The PDK used here is ASAP7 with modified .lib files: the timing, capacitance and power values were changed, while the .lef, .gds and wire RC files are unchanged. All results below are for the modified .lib, and differ from what the original PDK gives.

[src/rtl/bvh_fetch_arbiter_if.sv]
// Requester/memory bus of the BVH fetch arbiter: request/grant/response lanes plus the shared read port.
interface bvh_fetch_arbiter_if #(
   parameter int NUM_REQ = 2,
   parameter int ADDR_W  = 16,
   parameter int DATA_W  = 256
);
   logic [NUM_REQ-1:0]        req;
   logic [NUM_REQ-1:0]        req_lock;
   logic [NUM_REQ*ADDR_W-1:0] req_addr;
   logic [NUM_REQ-1:0]        gnt;
   logic                      mem_rd_en;
   logic [ADDR_W-1:0]         mem_addr;
   logic [DATA_W-1:0]         mem_rd_data;
   logic [NUM_REQ-1:0]        rsp_valid;
   logic [DATA_W-1:0]         rsp_data;

   modport slave (
      input  req, req_lock, req_addr, mem_rd_data,
      output gnt, mem_rd_en, mem_addr, rsp_valid, rsp_data
   );

   modport master (
      output req, req_lock, req_addr, mem_rd_data,
      input  gnt, mem_rd_en, mem_addr, rsp_valid, rsp_data
   );
endinterface

[src/rtl/bvh_fetch_arbiter.sv]
// Round-robin arbiter sharing one BVH memory read port, with bounded burst locking and a
// one-hot tag pipeline that routes each read's data back to the requester that issued it.
module bvh_fetch_arbiter #(
   parameter int NUM_REQ     = 2,
   parameter int ADDR_W      = 16,
   parameter int DATA_W      = 256,
   parameter int MEM_LATENCY = 2,
   parameter int BURST_MAX   = 8
) (
   input  logic                 clk,
   input  logic                 resetn,
   bvh_fetch_arbiter_if.slave   bus,
   output logic                 busy
);
   localparam int IDX_W = $clog2(NUM_REQ);
   localparam int CNT_W = $clog2(BURST_MAX + 1);
   localparam logic [DATA_W-1:0] DATA_ZERO = '0;

   typedef enum logic {ARB_IDLE, ARB_LOCKED} state_t;

   state_t                           state_reg;
   logic [IDX_W-1:0]                 rr_reg;
   logic [IDX_W-1:0]                 owner_reg;
   logic [CNT_W-1:0]                 burst_cnt_reg;
   logic [MEM_LATENCY:0][NUM_REQ-1:0] tag_reg;

   logic [NUM_REQ-1:0] gnt_comb;
   logic [IDX_W-1:0]   gnt_idx;
   logic               gnt_any;
   logic               found;
   logic               burst_done;
   int                 cand;

   function automatic logic [IDX_W-1:0] next_idx(input logic [IDX_W-1:0] i);
      if (i == IDX_W'(NUM_REQ - 1))
         return '0;
      return i + 1'b1;
   endfunction

   // Locked: only the owner may win; idle: first active requester from rr upward.
   always_comb begin
      gnt_comb = '0;
      gnt_idx  = '0;
      found    = 1'b0;
      cand     = 0;
      if (resetn) begin
         if (state_reg == ARB_LOCKED) begin
            gnt_comb[owner_reg] = bus.req[owner_reg];
            gnt_idx             = owner_reg;
         end else begin
            for (int k = 0; k < NUM_REQ; k++) begin
               cand = (int'(rr_reg) + k) % NUM_REQ;
               if (!found && bus.req[cand]) begin
                  found   = 1'b1;
                  gnt_idx = IDX_W'(cand);
               end
            end
            if (found)
               gnt_comb[gnt_idx] = 1'b1;
         end
      end
   end

   assign gnt_any    = |gnt_comb;
   assign burst_done = gnt_any && (burst_cnt_reg == CNT_W'(BURST_MAX - 1));
   assign bus.gnt    = gnt_comb;

   always_ff @(posedge clk or negedge resetn) begin
      if (!resetn) begin
         state_reg     <= ARB_IDLE;
         rr_reg        <= '0;
         owner_reg     <= '0;
         burst_cnt_reg <= '0;
      end else begin
         case (state_reg)
            ARB_IDLE: begin
               if (gnt_any) begin
                  rr_reg <= next_idx(gnt_idx);
                  if (BURST_MAX > 1 && bus.req_lock[gnt_idx]) begin
                     owner_reg     <= gnt_idx;
                     burst_cnt_reg <= CNT_W'(1);
                     state_reg     <= ARB_LOCKED;
                  end
               end
            end
            ARB_LOCKED: begin
               if (gnt_any)
                  burst_cnt_reg <= burst_cnt_reg + 1'b1;
               // A grant in the releasing cycle still issues; rr then favours the next requester.
               if (!bus.req_lock[owner_reg] || burst_done) begin
                  state_reg     <= ARB_IDLE;
                  rr_reg        <= next_idx(owner_reg);
                  burst_cnt_reg <= '0;
               end
            end
            default: state_reg <= ARB_IDLE;
         endcase
      end
   end

   always_ff @(posedge clk or negedge resetn) begin
      if (!resetn) begin
         bus.mem_rd_en <= 1'b0;
         bus.mem_addr  <= '0;
      end else begin
         bus.mem_rd_en <= gnt_any;
         if (gnt_any)
            bus.mem_addr <= bus.req_addr[gnt_idx*ADDR_W +: ADDR_W];
      end
   end

   // Stage 0 lines up with mem_rd_en, the last stage with the returning mem_rd_data.
   always_ff @(posedge clk or negedge resetn) begin
      if (!resetn)
         tag_reg <= '0;
      else
         tag_reg <= {tag_reg[MEM_LATENCY-1:0], gnt_comb};
   end

   always_ff @(posedge clk or negedge resetn) begin
      if (!resetn) begin
         bus.rsp_valid <= '0;
         bus.rsp_data  <= DATA_ZERO;
      end else begin
         bus.rsp_valid <= tag_reg[MEM_LATENCY];
         if (|tag_reg[MEM_LATENCY])
            bus.rsp_data <= bus.mem_rd_data;
      end
   end

   assign busy = (state_reg == ARB_LOCKED) | (|tag_reg) | bus.mem_rd_en;

endmodule

[src/flat_wrapper.sv]
// flat-port wrapper written by rule: the top's interface ports become plain ports
module bvh_fetch_arbiter_flat 
#(
   parameter int NUM_REQ     = 2,
   parameter int ADDR_W      = 16,
   parameter int DATA_W      = 256,
   parameter int MEM_LATENCY = 2,
   parameter int BURST_MAX   = 8
)
  (clk, resetn, busy, bus_req, bus_req_lock, bus_req_addr, bus_mem_rd_data, bus_gnt, bus_mem_rd_en, bus_mem_addr, bus_rsp_valid, bus_rsp_data);
  bvh_fetch_arbiter_if #(.NUM_REQ(NUM_REQ), .ADDR_W(ADDR_W), .DATA_W(DATA_W)) bus_i ();
  input  logic clk;
  input  logic resetn;
  output logic busy;
  input wire logic [$bits(bus_i.req)-1:0] bus_req;
  input wire logic [$bits(bus_i.req_lock)-1:0] bus_req_lock;
  input wire logic [$bits(bus_i.req_addr)-1:0] bus_req_addr;
  input wire logic [$bits(bus_i.mem_rd_data)-1:0] bus_mem_rd_data;
  output wire logic [$bits(bus_i.gnt)-1:0] bus_gnt;
  output wire logic [$bits(bus_i.mem_rd_en)-1:0] bus_mem_rd_en;
  output wire logic [$bits(bus_i.mem_addr)-1:0] bus_mem_addr;
  output wire logic [$bits(bus_i.rsp_valid)-1:0] bus_rsp_valid;
  output wire logic [$bits(bus_i.rsp_data)-1:0] bus_rsp_data;
  assign bus_i.req = bus_req;
  assign bus_i.req_lock = bus_req_lock;
  assign bus_i.req_addr = bus_req_addr;
  assign bus_i.mem_rd_data = bus_mem_rd_data;
  assign bus_gnt = bus_i.gnt;
  assign bus_mem_rd_en = bus_i.mem_rd_en;
  assign bus_mem_addr = bus_i.mem_addr;
  assign bus_rsp_valid = bus_i.rsp_valid;
  assign bus_rsp_data = bus_i.rsp_data;
  bvh_fetch_arbiter #(.NUM_REQ(NUM_REQ), .ADDR_W(ADDR_W), .DATA_W(DATA_W), .MEM_LATENCY(MEM_LATENCY), .BURST_MAX(BURST_MAX)) u_core (.clk(clk), .resetn(resetn), .bus(bus_i), .busy(busy));
endmodule
[config.mk]
export PLATFORM = asap7
export DESIGN_NAME = bvh_fetch_arbiter_flat
export DESIGN_NICKNAME = d
export VERILOG_FILES = /design/src/rtl/bvh_fetch_arbiter_if.sv /design/src/rtl/bvh_fetch_arbiter.sv /design/src/flat_wrapper.sv
export SDC_FILE = /design/constraint.sdc
export NUM_CORES = 1
export LEC_CHECK = 0
export BUFFER_PORTS_ARGS = -buffer_cell BUFx2_ASAP7_75t_R
export CAP_MARGIN = 20
export CORE_ASPECT_RATIO = 0.75
export CORE_UTILIZATION = 33
export CORNER = TC
export CTS_CLUSTER_DIAMETER = 5
export DETAILED_ROUTE_END_ITERATION = 8
export PLACE_DENSITY = 0.61
export SYNTH_ARGS = -nofsm -noshare
export SYNTH_HDL_FRONTEND = slang
export SYNTH_SLANG_ARGS = --single-unit
export TC_NLDM_LIB_FILES = /design/modified/asap7sc7p5t_AO_RVT_TT_nldm_211120.lib /design/modified/asap7sc7p5t_INVBUF_RVT_TT_nldm_220122.lib /design/modified/asap7sc7p5t_OA_RVT_TT_nldm_211120.lib /design/modified/asap7sc7p5t_SIMPLE_RVT_TT_nldm_211120.lib /design/modified/asap7sc7p5t_SEQ_RVT_TT_nldm_220123.lib
[constraint.sdc]
# times in ps, capacitances in fF
create_clock -name clk -period 270 [get_ports clk]
set_clock_uncertainty 20 [all_clocks]
set_input_delay 40.5 -clock clk [delete_from_list [all_inputs] [get_ports clk]]
set_output_delay 40.5 -clock clk [all_outputs]
set_load 1 [all_outputs]
[asap7_excerpts/config.mk]
# Some lines of asap7/config.mk
# A value set with ?= is a default, which the design's own settings replace.
export DONT_USE_CELLS          = *x1p*_ASAP7* *xp*_ASAP7*
export DONT_USE_CELLS          += SDF* ICG*
export IO_PLACER_H             ?= M4
export IO_PLACER_V             ?= M5
export MIN_ROUTING_LAYER       ?= M2
export MIN_CLK_ROUTING_LAYER   ?= M4
export MAX_ROUTING_LAYER       ?= M7
[asap7_excerpts/tech.lef]
# Some lines of asap7/lef/asap7_tech_1x_201209.lef
LAYER M2
  TYPE ROUTING ;
  DIRECTION HORIZONTAL ;
  WIDTH 0.018 ;
  PITCH 0.045 0.036 ;
END M2
LAYER M3
  TYPE ROUTING ;
  DIRECTION VERTICAL ;
  PITCH 0.036 ;
  WIDTH 0.018 ;
END M3
LAYER M4
  TYPE ROUTING ;
  DIRECTION HORIZONTAL ;
  PITCH 0.048 ;
  WIDTH 0.024 ;
END M4
LAYER M5
  TYPE ROUTING ;
  DIRECTION VERTICAL ;
  PITCH 0.048 ;
  WIDTH 0.024 ;
END M5
LAYER M6
  TYPE ROUTING ;
  DIRECTION HORIZONTAL ;
  PITCH 0.064 ;
  WIDTH 0.032 ;
END M6
LAYER M7
  TYPE ROUTING ;
  DIRECTION VERTICAL ;
  PITCH 0.064 ;
  WIDTH 0.032 ;
  TYPE ROUTING ;
  DIRECTION VERTICAL ;
END M7
# Some lines of asap7/lef/asap7sc7p5t_28_R_1x_220121a.lef
SITE asap7sc7p5t
  CLASS CORE ;
  SIZE 0.054 BY 0.270 ;
END asap7sc7p5t
[asap7_excerpts/setRC.tcl]
# Some lines of asap7/setRC.tcl
# Resistance in kohm and capacitance in fF, per um of wire. Final timing uses extracted values instead.
set_layer_rc -layer M2 -resistance 4.62311E-02 -capacitance 1.84542E-01
set_layer_rc -layer M3 -resistance 3.63251E-02 -capacitance 1.53955E-01
set_layer_rc -layer M4 -resistance 2.03083E-02 -capacitance 1.89434E-01
set_layer_rc -layer M5 -resistance 1.93005E-02 -capacitance 1.71593E-01
set_layer_rc -layer M6 -resistance 1.18619E-02 -capacitance 1.76146E-01
set_layer_rc -layer M7 -resistance 1.25311E-02 -capacitance 1.47030E-01
set_wire_rc -signal -resistance 3.23151E-02 -capacitance 1.73323E-01
set_wire_rc -clock -resistance 5.13971E-02 -capacitance 1.44549E-01
[asap7_excerpts/modified/cells.lib]
/* Modified .lib (not the original ASAP7 values) */
/* An excerpt, not the whole library; the values are the modified ones that the flow read. Cells:
   for some kinds of gate, the type with the most total area after synthesis of run 1. Some cells of
   the worst setup path after synthesis of run 1 are included. Delay tables are given for some arcs
   of that path, cut to the rows and columns near its slews and loads. Where several tables fit an
   arc's edges, the slowest sets its delay; tables that set no delay on this path are left out.
   Further tables are examples, with their first few index points only. Units and nominal
   conditions, the same in each file, are given once. Everything else is left out. */
/* /design/modified/asap7sc7p5t_AO_RVT_TT_nldm_211120.lib (modified) */
library (asap7sc7p5t_AO_RVT_TT_nldm_211120) {
  delay_model : table_lookup;
  capacitive_load_unit (1,ff);
  leakage_power_unit : "1pW";
  time_unit : "1ps";
  voltage_unit : "1V";
  nom_voltage : 0.7;
  lu_table_template (delay_template_7x7_x1) {
    variable_1 : input_net_transition;
    variable_2 : total_output_net_capacitance;
  }
  power_lut_template (power_template_7x7_x1) {
    variable_1 : input_transition_time;
    variable_2 : total_output_net_capacitance;
  }
  cell (AO211x2_ASAP7_75t_R) {
    area : 0.23328;
    pin (Y) {
      direction : output;
      function : "(A1 * A2) + (B) + (C)";
      max_capacitance : 92.16;
      timing () {
        related_pin : "A1";
        timing_sense : positive_unate;
        timing_type : combinational;
        cell_rise (delay_template_7x7_x1) {
          index_1 ("10, 20, 40");
          index_2 ("1.44, 2.88, 5.76");
          values ( \
            "23.9503, 27.2491, 32.8392", \
            "26.5124, 29.792, 35.3595", \
            "31.9428, 35.1945, 40.768" \
          );
        }
      }
    }
    pin (A1) {
      direction : input;
      capacitance : 0.759908;
    }
    pin (A2) {
      direction : input;
      capacitance : 0.716008;
    }
    pin (B) {
      direction : input;
      capacitance : 0.688913;
    }
    pin (C) {
      direction : input;
      capacitance : 0.72229;
    }
  }
  cell (AO21x1_ASAP7_75t_R) {
    area : 0.08748;
    leakage_power () {
      value : 132.253;
    }
    pin (Y) {
      direction : output;
      function : "(A1 * A2) + (B)";
      max_capacitance : 46.08;
      internal_power () {
        related_pin : "B";
        when : "(!A1 * !A2)";
        rise_power (power_template_7x7_x1) {
          index_1 ("5, 10");
          index_2 ("0.72, 1.44");
          values ( \
            "0.106126, 0.110382", \
            "0.101758, 0.105774" \
          );
        }
      }
    }
    pin (A1) {
      direction : input;
      capacitance : 0.467061;
    }
    pin (A2) {
      direction : input;
      capacitance : 0.478817;
    }
    pin (B) {
      direction : input;
      capacitance : 0.479419;
    }
  }
}
/* /design/modified/asap7sc7p5t_INVBUF_RVT_TT_nldm_220122.lib (modified) */
library (asap7sc7p5t_INVBUF_RVT_TT_nldm_211120) {
  lu_table_template (delay_template_7x7_x1) {
    variable_1 : input_net_transition;
    variable_2 : total_output_net_capacitance;
  }
  cell (BUFx2_ASAP7_75t_R) {
    area : 0.0729;
    leakage_power () {
      value : 174.625;
    }
    pin (Y) {
      direction : output;
      function : "A";
      max_capacitance : 92.16;
      timing () {
        related_pin : "A";
        timing_sense : positive_unate;
        timing_type : combinational;
        cell_rise (delay_template_7x7_x1) {
          index_1 ("5, 10, 20, 40");
          index_2 ("1.44, 2.88, 5.76");
          values ( \
            "12.1688, 14.5512, 18.8445", \
            "13.4461, 15.7785, 20.1504", \
            "15.7675, 18.1156, 22.3899", \
            "19.6167, 22.0384, 26.3573" \
          );
        }
      }
    }
    pin (A) {
      direction : input;
      capacitance : 0.550307;
    }
  }
  cell (INVx1_ASAP7_75t_R) {
    area : 0.04374;
    leakage_power () {
      value : 67.5296;
    }
    pin (Y) {
      direction : output;
      function : "!A";
      max_capacitance : 46.08;
      timing () {
        related_pin : "A";
        timing_sense : negative_unate;
        timing_type : combinational;
        cell_rise (delay_template_7x7_x1) {
          index_1 ("20, 40");
          index_2 ("2.88, 5.76");
          values ( \
            "15.2385, 23.3694", \
            "20.33, 28.7726" \
          );
        }
      }
    }
    pin (A) {
      direction : input;
      capacitance : 0.526939;
    }
  }
}
/* /design/modified/asap7sc7p5t_OA_RVT_TT_nldm_211120.lib (modified) */
library (asap7sc7p5t_OA_RVT_TT_nldm_211120) {
  lu_table_template (delay_template_7x7_x1) {
    variable_1 : input_net_transition;
    variable_2 : total_output_net_capacitance;
  }
  cell (OA21x2_ASAP7_75t_R) {
    area : 0.10206;
    leakage_power () {
      value : 208.052;
    }
    pin (Y) {
      direction : output;
      function : "(A1 * B) + (A2 * B)";
      max_capacitance : 92.16;
    }
    pin (A1) {
      direction : input;
      capacitance : 0.416013;
    }
    pin (A2) {
      direction : input;
      capacitance : 0.438668;
    }
    pin (B) {
      direction : input;
      capacitance : 0.42949;
    }
  }
  cell (OA22x2_ASAP7_75t_R) {
    area : 0.1458;
    pin (Y) {
      direction : output;
      function : "(A1 * B1) + (A1 * B2) + (A2 * B1) + (A2 * B2)";
      max_capacitance : 92.16;
      timing () {
        related_pin : "A2";
        timing_sense : positive_unate;
        timing_type : combinational;
        when : "(!A1 * B1 * !B2)";
        cell_rise (delay_template_7x7_x1) {
          index_1 ("10, 20");
          index_2 ("1.44, 2.88");
          values ( \
            "21.5248, 24.9165", \
            "24.3839, 27.7758" \
          );
        }
      }
    }
    pin (A1) {
      direction : input;
      capacitance : 0.410426;
    }
    pin (A2) {
      direction : input;
      capacitance : 0.439397;
    }
    pin (B1) {
      direction : input;
      capacitance : 0.375114;
    }
    pin (B2) {
      direction : input;
      capacitance : 0.415994;
    }
  }
}
/* /design/modified/asap7sc7p5t_SIMPLE_RVT_TT_nldm_211120.lib (modified) */
library (asap7sc7p5t_SIMPLE_RVT_TT_nldm_211120) {
  lu_table_template (delay_template_7x7_x1) {
    variable_1 : input_net_transition;
    variable_2 : total_output_net_capacitance;
  }
  power_lut_template (power_template_7x7_x1) {
    variable_1 : input_transition_time;
    variable_2 : total_output_net_capacitance;
  }
  cell (AND3x1_ASAP7_75t_R) {
    area : 0.08748;
    leakage_power () {
      value : 92.6992;
    }
    pin (Y) {
      direction : output;
      function : "(A * B * C)";
      max_capacitance : 46.08;
      timing () {
        related_pin : "A";
        timing_sense : positive_unate;
        timing_type : combinational;
        cell_rise (delay_template_7x7_x1) {
          index_1 ("5, 10");
          index_2 ("0.72, 1.44");
          values ( \
            "12.2658, 14.3839", \
            "12.9914, 15.1361" \
          );
        }
      }
    }
    pin (A) {
      direction : input;
      capacitance : 0.53078;
    }
    pin (B) {
      direction : input;
      capacitance : 0.497714;
    }
    pin (C) {
      direction : input;
      capacitance : 0.497061;
    }
  }
  cell (NAND2x1_ASAP7_75t_R) {
    area : 0.08748;
    leakage_power () {
      value : 68.4266;
    }
    pin (Y) {
      direction : output;
      function : "(!A) + (!B)";
      max_capacitance : 46.08;
      timing () {
        related_pin : "A";
        timing_sense : negative_unate;
        timing_type : combinational;
        cell_rise (delay_template_7x7_x1) {
          index_1 ("5, 10, 20");
          index_2 ("0.72, 1.44, 2.88");
          values ( \
            "8.09414, 10.4062, 14.9158", \
            "9.43215, 11.8201, 16.3146", \
            "12.2855, 14.6285, 19.1787" \
          );
        }
      }
    }
    pin (A) {
      direction : input;
      capacitance : 0.821852;
    }
    pin (B) {
      direction : input;
      capacitance : 0.821975;
    }
  }
  cell (NOR2x1_ASAP7_75t_R) {
    area : 0.08748;
    leakage_power () {
      value : 52.5202;
    }
    pin (Y) {
      direction : output;
      function : "(!A * !B)";
      max_capacitance : 46.08;
      timing () {
        related_pin : "A";
        timing_sense : negative_unate;
        timing_type : combinational;
        cell_rise (delay_template_7x7_x1) {
          index_1 ("5, 10");
          index_2 ("0.72, 1.44, 2.88");
          values ( \
            "6.36236, 8.28569, 12.0747", \
            "7.39311, 9.33163, 13.1403" \
          );
        }
      }
      internal_power () {
        related_pin : "B";
        rise_power (power_template_7x7_x1) {
          index_1 ("5, 10, 20");
          index_2 ("0.72, 1.44");
          values ( \
            "0.14141, 0.144182", \
            "0.136927, 0.141191", \
            "0.133849, 0.136121" \
          );
        }
      }
    }
    pin (A) {
      direction : input;
      capacitance : 0.851156;
    }
    pin (B) {
      direction : input;
      capacitance : 0.864603;
    }
  }
  cell (OR4x2_ASAP7_75t_R) {
    area : 0.11664;
    leakage_power () {
      value : 174.515;
    }
    pin (Y) {
      direction : output;
      function : "(A) + (B) + (C) + (D)";
      max_capacitance : 92.16;
      timing () {
        related_pin : "A";
        timing_sense : positive_unate;
        timing_type : combinational;
        cell_rise (delay_template_7x7_x1) {
          index_1 ("5, 10, 20");
          index_2 ("1.44, 2.88");
          values ( \
            "15.1708, 18.3668", \
            "16.8982, 20.0353", \
            "20.1146, 23.2817" \
          );
        }
      }
    }
    pin (A) {
      direction : input;
      capacitance : 0.522942;
    }
    pin (B) {
      direction : input;
      capacitance : 0.485388;
    }
    pin (C) {
      direction : input;
      capacitance : 0.482525;
    }
    pin (D) {
      direction : input;
      capacitance : 0.497849;
    }
  }
  cell (TIEHIx1_ASAP7_75t_R) {
    area : 0.04374;
    leakage_power () {
      value : 0.754076;
    }
    pin (H) {
      direction : output;
      function : "1";
    }
  }
}
/* /design/modified/asap7sc7p5t_SEQ_RVT_TT_nldm_220123.lib (modified) */
library (asap7sc7p5t_SEQ_RVT_TT_nldm_220123) {
  lu_table_template (delay_template_7x7) {
    variable_1 : input_net_transition;
    variable_2 : total_output_net_capacitance;
  }
  power_lut_template (passive_power_template_7x1) {
    variable_1 : input_transition_time;
  }
  cell (DFFASRHQNx1_ASAP7_75t_R) {
    area : 0.37908;
    leakage_power () {
      value : 352.037;
    }
    pin (QN) {
      direction : output;
      function : "IQN";
      max_capacitance : 46.08;
      timing () {
        related_pin : "CLK";
        timing_sense : non_unate;
        timing_type : rising_edge;
        cell_fall (delay_template_7x7) {
          index_1 ("5, 10, 20");
          index_2 ("1.44, 2.88, 5.76");
          values ( \
            "47.6691, 55.1172, 66.1291", \
            "49.0835, 56.5352, 67.5471", \
            "51.8379, 59.2911, 70.3049" \
          );
        }
      }
    }
    pin (CLK) {
      direction : input;
      capacitance : 0.36569;
      internal_power () {
        when : "(!D * !RESETN * !SETN * !QN)";
        rise_power (passive_power_template_7x1) {
          index_1 ("5, 10");
          values ( \
            "0.275024, 0.272031" \
          );
        }
      }
    }
    pin (D) {
      direction : input;
      capacitance : 0.443726;
    }
    pin (RESETN) {
      direction : input;
      capacitance : 0.584434;
    }
    pin (SETN) {
      direction : input;
      capacitance : 0.852766;
    }
    ff (IQN,IQNN) {
      clear : "!SETN";
      clocked_on : "CLK";
      next_state : "!D";
      preset : "!RESETN";
    }
  }
}
# results with the modified .lib
# The excerpt's cells in the synthesized netlist of run 1
synth_cells_by_type:
  columns: ["cell", "n", "area_um2"]
  rows:
  - ["DFFASRHQNx1", 288, 109.175]
  - ["AO21x1", 293, 25.632]
  - ["NOR2x1", 260, 22.745]
  - ["INVx1", 289, 12.641]
  - ["BUFx2", 82, 5.978]
  - ["AND3x1", 21, 1.837]
  - ["OA21x2", 18, 1.837]
  - ["NAND2x1", 6, 0.525]
  - ["OA22x2", 3, 0.437]
  - ["AO211x2", 1, 0.233]
  - ["OR4x2", 2, 0.233]
  - ["TIEHIx1", 1, 0.044]
  - ["types not in the excerpt (17)", 30, 3.558]
  - ["all cells", 1294, 184.874]

# Cell delays on the worst setup path before layout of run 1
# OpenSTA, ideal clock, no wires.
synth_path_start:
  path_type: "flip-flop to flip-flop"
  launch_clk_at_ps: 0.0
synth_path_arcs:
  columns: ["cell", "pins", "edge_in_out", "input_transition_ps", "output_load_fF", "arc_delay_ps", "t_out_ps"]
  rows:
  - ["DFFASRHQNx1", "CLK->QN", "rise->fall", 0.0, 2.22, 50.3, 50.3]
  - ["INVx1", "A->Y", "fall->rise", 27.4, 3.58, 19.1, 69.4]
  - ["AO211x2", "A1->Y", "rise->rise", 26.3, 1.37, 28.1, 97.5]
  - ["BUFx2", "A->Y", "rise->rise", 11.0, 4.77, 18.9, 116.4]
  - ["AO21x1", "A1->Y", "rise->rise", 17.6, 0.37, 15.0, 131.4]
  - ["AO32x2", "B1->Y", "rise->rise", 6.9, 2.98, 28.1, 159.6]
  - ["OA22x2", "A2->Y", "rise->rise", 18.7, 1.24, 23.5, 183.1]
  - ["BUFx6f", "A->Y", "rise->rise", 10.6, 0.44, 10.3, 193.4]
synth_capture:
  arrival_ps: 193.4
  required_ps: 235.3
  path_slack_ps: 41.9

# results with the modified .lib
==> impl_results.md, run 1 <==
- Fillers: 2550
- Final nets: 3247
- Max FO, Critical Path: 5
- Ys Warns: 1
- CP required: 210 ps
- Worst path arrival time: 201 ps
- Hold Path Origin: bus_req[0]
- Clk slew on worst S/H paths: 7 ps
- Cell Rows: 75
- I/O Pins: 572
- Final max-slew violation count: 57
- Grt total ovfl: 0
- N_diodes: 0
- Slew @ Worst Pin: 394 ps
- Pin count of the biggest net entering global routing: 125
- RR Startpoint: u_core.state_reg
- CTS Sinks: 288
- Area of the core: 552 sq um
- RSZ-0062 raised after global routing: false
- Die area: 660 sq um
- H-tree Lvls: 2
- Final ANT Viol Nets: 0
- Routed Wire Length: 5.65 mm
- TritonCTS clock tree: done
- HP Class: in2reg
- Flop2flop setup slack: 29 ps
- Crit path kind: reg2out
- Clock latency on the worst-skew pair: 63 ps
- Syn Area/Cell: 0.143 sq um
- Violated checks: slew limit
- Setup crit end kind: primary output
- Min Tclk post-route: 261 ps
- Via Count: 18005
- Chip Width: 29.3 microns
- Routability cong.: 0.571
- Max_cap viols: 0
- CTS Buf Count: 41
- Layout cell share with drive strength beyond 1: 51.0%
- Setup_tns: 0 ps
- Area Overhead vs Synth: 72.4%
- Fmax: 3830 MHz
- DRC: 0
- Seq/Total Area, Yosys: 59.1%
- Starting Density: 33.5%
- Critical Path Start: u_core.rr_reg
- Yosys cell types: 29
- Vias in the first global route: 16028
- IO buf count: 571
- Final hold viol count: 0
- Die H: 22.5 microns
- Reg area: 109 sq um
- Slew headroom: -23.1%
- Final worst-path cycle share: 96.8%
- First-pass GRT wire length: 8.18 mm
- Multi-input gate area: 56.4 sq um
- Startpoint types: flop
- Clock buffer depth: 3
- Synthesis-stage register bit count: 288
- Status: finished, violations left
- Tot Pwr: 6.73 mW
- Pleak: 272 nW
- Initial DRT Pass Iterations: 4
- Ys async rst share: 100%
- Max FFs per register: 256
- VDD IR-drop max: 0.0117 V
- Total track usage: 9.46%
- Vias per inst: 5.67
- Mapped Area: 185 sq um
- Final setup vio count: 0
- Hpwl dp: 3.73 mm
- Starting DRT DRC Count: 382
- Routed len/inst: 1.78 microns
- Post-synthesis cell count: 1294
- Tightest hold margin: 3.45 ps
- Pwr Density: 21100 mW/mm^2
- Root Driver: BUFx8
- Synth Flop Type: DFFASRHQNx1
## metrics by stage
stage / cells / area [sq um] / util (%) / setup WS, ps
2_1_floorplan: 1581 / 197 / - / 41.9
3_3_place_gp: 2279 / 241 / 43.6 / 37.7
3_5_place_dp: 2279 / 241 / 43.6 / 37.9
4_1_cts: 2832 / 294 / 53.2 / 0.709
5_1_grt: 3174 / 319 / 57.7 / 0.259
6_report: 3174 / 319 / 57.7 / 8.60
## layout make-up
type / count / share of cell area [%]
Timing Repair Buffer: 1415 / 32.7
Clock buffer: 49 / 4.32
Sequential cell: 288 / 34.3
Multi-Input combinational cell: 628 / 17.7
Inverter: 291 / 4.01
Clock inverter: 27 / 1.33
Tap cell: 188 / 1.72
Tie cell: 288 / 3.95
## routing by layer
metal	GRT usage (%)	vias up	wire, microns
M7	0	-	0
M6	0	0	0
M5	4.13	0	355
M4	5.02	406	807
M3	18.1	1437	2660
M2	19.6	9220	1830
M1	-	6942	-
## power by group
part | internal, mW | switching, mW
combinational | 1.46 | 1.30
sequential | 2.16 | 0.389
clock | 0.797 | 0.615
total | 4.42 | 2.31
## critical path, stage by stage, from the launching register on
cell and delay, ps:
DFFASRHQNx1 52, NAND2x1 19, AO21x1 22, BUFx6f 14
AND3x1 15, BUFx2 13
## synthesized netlist by cell type (2+ instances only)
library cell | count | area share, %
AO21x1 | 293 | 14
INVx1 | 289 | 6.8
DFFASRHQNx1 | 288 | 59
NOR2x1 | 260 | 12
BUFx2 | 82 | 3.2
AND3x1 | 21 | 0.99
OA21x2 | 18 | 0.99
NAND2x1 | 6 | 0.28
AND2x2 | 5 | 0.24
AOI211x1 | 3 | 0.28
AOI21x1 | 3 | 0.19
BUFx6f | 3 | 0.24
OA22x2 | 3 | 0.24
AO32x1 | 2 | 0.13
OAI21x1 | 2 | 0.13
OR3x1 | 2 | 0.095
OR4x2 | 2 | 0.13
## path summary, 6_finish.rpt
path | to | depth (start not counted)
worst max-delay path | bus_gnt[1] | 5
worst min-delay path | u_core.tag_reg[0] | 5
worst max register to register | u_core.bus.mem_addr[10] | 7
worst min register to register | u_core.tag_reg[2] | 1
max in group asynchronous | u_core.bus.rsp_data[114] | 5
min in group asynchronous | u_core.tag_reg[3] | 4
## placed cells by master (no fill, tap or decap), types with 6 or more instances in the layout
cell type / instances
BUFx2: 1382
AO21x1: 293
INVx1: 291
DFFASRHQNx1: 288
TIEHIx1: 288
NOR2x1: 260
BUFx16f: 38
BUFx3: 23
AND3x1: 21
OA21x2: 18
INVx4: 8
BUFx6f: 8
NAND2x1: 6
## logic make-up after synthesis
kind of cell / after synthesis / synth area share, %
other cells: 1 / 0.0237
flops: 288 / 59.1
simple gates: 300 / 14.3
buf+inv: 377 / 10.4
compound gates: 328 / 16.2
## repair_timing
item,in CTS,in global routing
resized for setup,3,0
endpoints found under the hold margin,496,275
hold buffers,474,338
endpoints found under the setup margin,1,1
pin swaps,2,2
setup buffers,3,4
Note: power is estimated with default switching activity, not from simulation.
==> run 2: changes to the inputs <==
--- a/config.mk
+++ b/config.mk
@@ -5,13 +5,14 @@
 export SDC_FILE = /design/constraint.sdc
 export NUM_CORES = 1
 export LEC_CHECK = 0
-export BUFFER_PORTS_ARGS = -buffer_cell BUFx2_ASAP7_75t_R
+export BUFFER_PORTS_ARGS = -buffer_cell BUFx3_ASAP7_75t_R
 export CAP_MARGIN = 20
 export CORE_ASPECT_RATIO = 0.75
 export CORE_UTILIZATION = 33
 export CORNER = TC
 export CTS_CLUSTER_DIAMETER = 5
 export DETAILED_ROUTE_END_ITERATION = 8
+export GPL_ROUTABILITY_DRIVEN = 0
 export PLACE_DENSITY = 0.61
 export SYNTH_ARGS = -nofsm -noshare
 export SYNTH_HDL_FRONTEND = slang
# results with the modified .lib
==> run 2 against run 1 <==
Effect of this change: the run now ends clean; setup slack got worse by 0.098 ps; register-to-register slack improved by 6 ps; utilization rose by 1.4 points; flip-flop and latch count did not move; highest routed layer unchanged.
==> impl_results.md, run 2 (synthesis results as in run 1) <==
- CTS Sinks: 288 (unchanged)
- Fmax: 3820 MHz (was 3830 MHz)
- Final ANT Viol Nets: 0 (unchanged)
- Hpwl dp: 3.82 mm (was 3.73 mm)
- Worst path arrival time: 201 ps (about the same)
- CTS Buf Count: 41 (unchanged)
- VDD IR-drop max: 0.0105 V (was 0.0117 V)
- Placed inst area: 249 sq um (was 241 sq um)
- Reg2reg end: u_core.bus.mem_addr[8] (was u_core.bus.mem_addr[10])
- Final worst-path cycle share: 96.9% (was 96.8%)
- Max FO, Critical Path: 12 (was 5)
- Reg area: 109 sq um (unchanged)
- Combinational share of power: 43.0% (was 41.1%)
- Clock buffer depth: 3 (unchanged)
- WL M2: 1.87 mm (was 1.83 mm)
- Cell Rows: 75 (unchanged)
- Most frequent cells in the layout: 820 x BUFx2, 591 x BUFx3, 294 x INVx1 (was 1382 x BUFx2, 293 x AO21x1, 291 x INVx1)
- Leading cell type in the layout, fill and taps excluded: BUFx2 (unchanged)
- Clock latency on the worst-skew pair: 63 ps (about the same)
- Hold Path Origin: bus_mem_rd_data[128] (was bus_req[0])
- Hold depth: 5 (unchanged)
- First-pass GRT wire length: 8.20 mm (was 8.18 mm)
- Pleak: 299 nW (was 272 nW)
- R2R depth: 7 (unchanged)
- Sw Ratio: 33.3% (was 34.3%)
- Routed wl M4: 748 microns (was 807 microns)
- Final setup vio count: 0 (unchanged)
- Reg power frac: 37.1% (was 37.9%)
- Starting Density: 33.5% (unchanged)
- # placed instances: 2279 (unchanged)
- Flop2flop setup slack: 36 ps (was 29 ps)
- Design Area, Final: 326 sq um (was 319 sq um)
- Multi-input gate area: 56.4 sq um (unchanged)
- Tot Pwr: 6.87 mW (was 6.73 mW)
- RR Startpoint: u_core.state_reg (unchanged)
- Final max-slew violation count: 0 (was 57)
- Slew @ Worst Pin: 143 ps (was 394 ps)
- Initial DRT Pass Iterations: 4 (unchanged)
- Pwr Density: 21000 mW/mm^2 (was 21100 mW/mm^2)
- Area of the core: 552 sq um (unchanged)
- Clk slew on worst S/H paths: 7 ps (about the same)
- Pin count of the biggest net entering global routing: 152 (was 125)
- Setup crit end kind: primary output (unchanged)
- IO buf count: 571 (unchanged)
- Root Driver: BUFx8 (unchanged)
- Fin cells: 3181 (was 3174)
- N_diodes: 0 (unchanged)
- Startpoint types: flop (unchanged)
- Slew headroom: 55.2% (was -23.1%)
- I/O Pins: 572 (unchanged)
- HP Class: in2reg (unchanged)
- Worst Hold Path EP: u_core.bus.rsp_data[128] (was u_core.tag_reg[0])
- Grt total ovfl: 0 (unchanged)
- CP required: 210 ps (about the same)
- Starting DRT DRC Count: 392 (was 382)
- Via Count: 17751 (was 18005)
- Fillers: 2694 (was 2550)
- Max FFs per register: 256 (unchanged)
- Die area: 660 sq um (unchanged)
- Crit path kind: reg2out (unchanged)
- Layout cell share with drive strength beyond 1: 51.0% (about the same)
- TritonCTS clock tree: done (unchanged)
- H-tree Lvls: 2 (unchanged)
- Routed Wire Length: 5.63 mm (was 5.65 mm)
- Max_cap viols: 0 (unchanged)
- Chip Width: 29.3 microns (unchanged)
- Final hold viol count: 0 (unchanged)
- Clock Power Share: 19.9% (was 21.0%)
- Total track usage: 9.54% (was 9.46%)
- Area Overhead vs Synth: 76.6% (was 72.4%)
- Die H: 22.5 microns (unchanged)
- Vias per inst: 5.58 (was 5.67)
- Final nets: 3256 (was 3247)
- Util after Layout: 59.1% (was 57.7%)
- Int Power: 4.58 mW (was 4.42 mW)
- Psw: 2.29 mW (was 2.31 mW)
- Routed len/inst: 1.77 microns (was 1.78 microns)
- Status: completed (was finished, violations left)
- DRC: 0 (unchanged)
- RSZ-0062 raised after global routing: false (unchanged)
- M3 routed WL: 2.65 mm (was 2.66 mm)
- Min Tclk post-route: 261 ps (about the same)
- Setup_tns: 0 ps (unchanged)
- Vias in the first global route: 16137 (was 16028)
## run 2: cell count changes in the layout (fill, tap and decap cells not counted), sizes merged
| cell | change |
|---|---|
| BUF | +11 |
| INV | +2 |
| CKINVDC | -6 |
## run 2: worst max-delay path, stage by stage (launching register included)
cell and delay (ps):
DFFASRHQNx1 51, NAND2x1 18, AO21x1 22, BUFx6f 16, AND3x1 16, BUFx3 12
## run 2: area by class of cell
cell class                 instances  area share [%]
inverter                         291            3.92
tie                              288            3.86
timing repair buffer            1424            34.8
tap                              188            1.68
sequential                       288            33.4
multi-input combinational        628            17.3
clock buffer                      51            4.29
clock inverter                    23           0.715
## run 2: how the worst max path moves through the flow
stage / cells past startpoint / startpoint / endpoint / slack (ps)
6_report: 5 / u_core.rr_reg / bus_gnt[1] / 9
5_1_grt: 5 / u_core.rr_reg / bus_gnt[1] / 1
3_5_place_dp: 5 / u_core.state_reg / u_core.bus.mem_addr[0] / 26
3_3_place_gp: 5 / u_core.state_reg / u_core.bus.mem_addr[5] / 29
2_1_floorplan: 7 / u_core.owner_reg / u_core.burst_cnt_reg[0] / 42
4_1_cts: 5 / u_core.rr_reg / bus_gnt[1] / 2
## run 2: per-stage QoR
step / hold WS (ps) / setup slack (ps)
4_1_cts: -30.7 / 1.81
3_3_place_gp: 19.1 / 29.4
6_report: 4.58 / 8.50
5_1_grt: 0.942 / 1.43
2_1_floorplan: 3.15 / 41.9
3_5_place_dp: 19.4 / 25.8
## run 2: power by group through the flow
stage          combinational (mW)  sequential (mW)  clock [mW]
2_1_floorplan                1.43             2.50           0
3_3_place_gp                 2.34             2.55           0
3_5_place_dp                 2.35             2.56           0
4_1_cts                      2.70             2.55        1.38
5_1_grt                      3.13             2.58        1.44
6_report                     2.96             2.55        1.37
## run 2: repair_timing
item	4_1_cts	5_1_grt
setup buffers	3	4
gates resized for setup	2	3
hold endpoints to repair	356	127
pin swaps	2	2
gates cloned	0	0
hold buffers	472	349
setup endpoints to repair	1	2
## run 2: routing by layer
| layer | share of wire [%] | up-vias | global-route usage (%) |
|---|---|---|---|
| M1 | - | 6958 | - |
| M2 | 33 | 9128 | 20.1 |
| M5 | 6.5 | 0 | 4.41 |
| M4 | 13 | 423 | 5.04 |
| M7 | 0 | - | 0 |
| M3 | 47 | 1242 | 17.8 |
| M6 | 0 | 0 | 0 |
==> run 3: changes to the inputs <==
--- a/config.mk
+++ b/config.mk
@@ -5,6 +5,7 @@
 export SDC_FILE = /design/constraint.sdc
 export NUM_CORES = 1
 export LEC_CHECK = 0
+export ABC_AREA = 1
 export BUFFER_PORTS_ARGS = -buffer_cell BUFx3_ASAP7_75t_R
 export CAP_MARGIN = 20
 export CORE_ASPECT_RATIO = 0.75
==> constraint.sdc (replaced) <==
# times in ps, capacitances in fF
create_clock -name clk -period 280 [get_ports clk]
set_clock_uncertainty 20 [all_clocks]
set_input_delay 42 -clock clk [delete_from_list [all_inputs] [get_ports clk]]
set_output_delay 42 -clock clk [all_outputs]
set_load 1 [all_outputs]
# results with the modified .lib
==> run 3 against run 2 <==
Effect of this change: synthesized cell count grew 0.93%; largest cell class unchanged; combinational power down 2%; non-clock buffer count grew 10; sequential power decreased by 5%; critical path depth down 1; power decreased by 3.8%; clock power fell by 6%; count of clock-buffer cells in the layout down 5; first-iteration DRC count decreased by 2.8%; global-route usage is 0.085 points higher.
==> impl_results.md, run 3 <==
- Tot Pwr: 6.61 mW (was 6.87 mW)
- Final max-slew violation count: 0 (unchanged)
- Seq/Total Area, Yosys: 58.5% (was 59.1%)
- N_diodes: 0 (unchanged)
- Area Overhead vs Synth: 76.8% (was 76.6%)
- Routed Wire Length: 5.80 mm (was 5.63 mm)
- I/O Pins: 572 (unchanged)
- Initial DRT Pass Iterations: 6 (was 4)
- Setup_tns: 0 ps (unchanged)
- Post-synthesis cell count: 1306 (was 1294)
- Fmax: 3720 MHz
- Top cells by area, synth: DFFASRHQNx1 59%, NOR2x1 14%, AO21x1 13%, INVx1 7.3%, BUFx2 2.2% (was DFFASRHQNx1 59%, AO21x1 14%, NOR2x1 12%, INVx1 6.8%, BUFx2 3.2%)
- Post-CTS sizing: 0 (was 2)
- HP Class: in2reg (unchanged)
- Clock latency on the worst-skew pair: 64 ps (was 63 ps)
- Max FO, Critical Path: 6 (was 12)
- Max incr delay on CP: 64 ps (was 51 ps)
- Min Tclk post-route: 269 ps
- Slew headroom: 22.4% (was 55.2%)
- Clock buffer depth: 3 (unchanged)
- Max_cap viols: 0 (unchanged)
- Via Count: 17937 (was 17751)
- H-tree Lvls: 2 (unchanged)
- Combinational share of power: 43.9% (was 43.0%)
- Yosys cell types: 23 (was 29)
- Psw: 2.31 mW (was 2.29 mW)
- Status: completed (unchanged)
- Placed inst area: 252 sq um (was 249 sq um)
- Final setup vio count: 0 (unchanged)
- Vias per inst: 5.57 (was 5.58)
- VDD IR-drop max: 0.0107 V (was 0.0105 V)
- Pin count of the biggest net entering global routing: 139 (was 152)
- Top-count cell post-synth: INVx1 (was AO21x1)
- Starting Density: 33.7% (was 33.5%)
- RSZ-0062 raised after global routing: false (unchanged)
- Post-synth top area share: 58.5% (was 59.1%)
- CTS Buf Count: 39 (was 41)
- Routed wl M4: 769 microns (was 748 microns)
- Slew @ Worst Pin: 248 ps (was 143 ps)
- Reg power frac: 36.6% (was 37.1%)
- IO buf count: 571 (unchanged)
- Max FFs per register: 256 (unchanged)
- Synth Flop Type: DFFASRHQNx1 (unchanged)
- Leading cell type in the layout, fill and taps excluded: BUFx2 (unchanged)
- Most frequent cells in the layout: 843 x BUFx2, 580 x BUFx3, 311 x INVx1 (was 820 x BUFx2, 591 x BUFx3, 294 x INVx1)
- Top cell family by delay on the critical path: flip-flops (unchanged)
- Mapped Area: 187 sq um (was 185 sq um)
- Max stage delay cell, worst path: DFFASRHQNx1 (unchanged)
- Die H: 22.6 microns (was 22.5 microns)
- CTS Sinks: 288 (unchanged)
- Startpoint types: flop (unchanged)
- Setup crit end kind: primary output (unchanged)
- Chip Width: 29.5 microns (was 29.3 microns)
- Setup WS pre-CTS: 54.1 ps (was 25.8 ps)
- Design Area, Final: 330 sq um (was 326 sq um)
- Clock Power Share: 19.6% (was 19.9%)
- Hpwl dp: 3.91 mm (was 3.82 mm)
- Ys async rst share: 100% (unchanged)
- Cell Rows: 75 (unchanged)
- Critical path's most frequent cell: BUFx3
- Bufs and invs on worst path: 2 (unchanged)
- Total track usage: 9.63% (was 9.54%)
- TritonCTS clock tree: done (unchanged)
- Util after Layout: 59.5% (was 59.1%)
- Routed len/inst: 1.80 microns (was 1.77 microns)
- CP required: 218 ps (was 210 ps)
- Starting DRT DRC Count: 381 (was 392)
- Clk slew on worst S/H paths: 8 ps (was 7 ps)
- M3 routed WL: 2.74 mm (was 2.65 mm)
- Pleak: 295 nW (was 299 nW)
- Final ANT Viol Nets: 0 (unchanged)
- Ys Warns: 1 (unchanged)
- Worst path arrival time: 207 ps (was 201 ps)
- Grt total ovfl: 0 (unchanged)
- Largest area contributor in the netlist: DFFASRHQNx1 (unchanged)
- Synth cell count leaders: 310 x INVx1, 303 x NOR2x1, 288 x DFFASRHQNx1 (was 293 x AO21x1, 289 x INVx1, 288 x DFFASRHQNx1)
- Die area: 666 sq um (was 660 sq um)
- Final hold viol count: 0 (unchanged)
- Sw Ratio: 35.0% (was 33.3%)
- Syn Area/Cell: 0.143 sq um (about the same)
- Setup Buffers After CTS: 0 (was 3)
- Final nets: 3298 (was 3256)
- DRC: 0 (unchanged)
- Final worst-path cycle share: 95.9%
- Pwr Density: 20000 mW/mm^2 (was 21000 mW/mm^2)
- WL M2: 1.88 mm (was 1.87 mm)
- Area of the core: 554 sq um (was 552 sq um)
- Worst path cell trace: BUFx3 -> NAND2x1 -> OR3x1 -> BUFx3 (was NAND2x1 -> AO21x1 -> BUFx6f -> AND3x1 -> BUFx3)
- First-pass GRT wire length: 8.23 mm (was 8.20 mm)
- Final setup margin: 11.4 ps (was 8.50 ps)
- Synthesis-stage register bit count: 288 (unchanged)
- Crit path kind: reg2out (unchanged)
- Root Driver: BUFx8 (unchanged)
- Layout cell share with drive strength beyond 1: 50.2% (was 51.0%)
- Int Power: 4.30 mW (was 4.58 mW)
- Vias in the first global route: 15987 (was 16137)
## run 3: layer usage
layer | vias to the layer above | global-route usage (%)
M6 | 0 | 0
M3 | 1279 | 18.3
M4 | 420 | 5.24
M5 | 4 | 4.74
M2 | 9245 | 19.6
M1 | 6989 | -
M7 | - | 0
## run 3: cells by family (layout without fill, tap and decap cells)
kind of cell / Yosys count / after routing / share of synthesized area, %
other: 1 / 288 / 0.0234
xor gates and xnor gates: 3 / 3 / 0.258
DFF: 288 / 288 / 58.5
and+or+nand+nor: 340 / 340 / 16.8
AOI/OAI and AO/OA: 299 / 299 / 14.4
buffers and inverters: 375 / 1814 / 10.0
## run 3: power groups by stage
| stage | clock (mW) | sequential [mW] | combinational, mW |
|---|---|---|---|
| global placement | 0 | 2.42 | 2.30 |
| global route | 1.36 | 2.45 | 3.07 |
| detailed placement | 0 | 2.42 | 2.31 |
| floorplan | 0 | 2.37 | 1.43 |
| CTS | 1.31 | 2.41 | 2.63 |
| finish | 1.29 | 2.42 | 2.90 |
## run 3: final cells by class
| class | instances | area (sq um) |
|---|---|---|
| clock inverters | 23 | 3.44 |
| fillers | 2679 | 225 |
| inverters | 311 | 13.6 |
| multi-input cells | 642 | 58.6 |
| clock buffers | 46 | 12.8 |
| flip-flops and latches | 288 | 109 |
| tie cells | 288 | 12.6 |
| well taps | 188 | 5.48 |
| repair buffers | 1434 | 114 |
## run 3: worst paths after layout
path	startpoint	end	slack, ps	cells after the start
max	u_core.state_reg	busy	11	4
min	bus_req_addr[26]	u_core.bus.mem_addr[10]	4	6
max reg2reg	u_core.state_reg	u_core.bus.mem_addr[8]	26	8
min reg2reg	u_core.tag_reg[1]	u_core.tag_reg[3]	16	1
max in group asynchronous	resetn	u_core.bus.rsp_data[205]	84	7
min in group asynchronous	resetn	u_core.bus.rsp_data[59]	10	5
## run 3: worst min-delay path, cell delays in order
cell     delay [ps]
BUFx3             9
INVx1             4
AO21x1           13
BUFx2            11
AOI21x1           6
BUFx2            12
## run 3: timing repair
action | CTS | global route
hold buffers | 478 | 365
endpoints found under the hold margin | 347 | 117
endpoints found under the setup margin | 0 | 0
## run 3: per-stage QoR
stage / cells / hold WS (ps)
global route: 3220 / 1.02
finish: 3220 / 4.36
global placement: 2307 / 18.1
CTS: 2854 / -29.4
detailed placement: 2307 / 18.5
floorplan: 1593 / 4.65
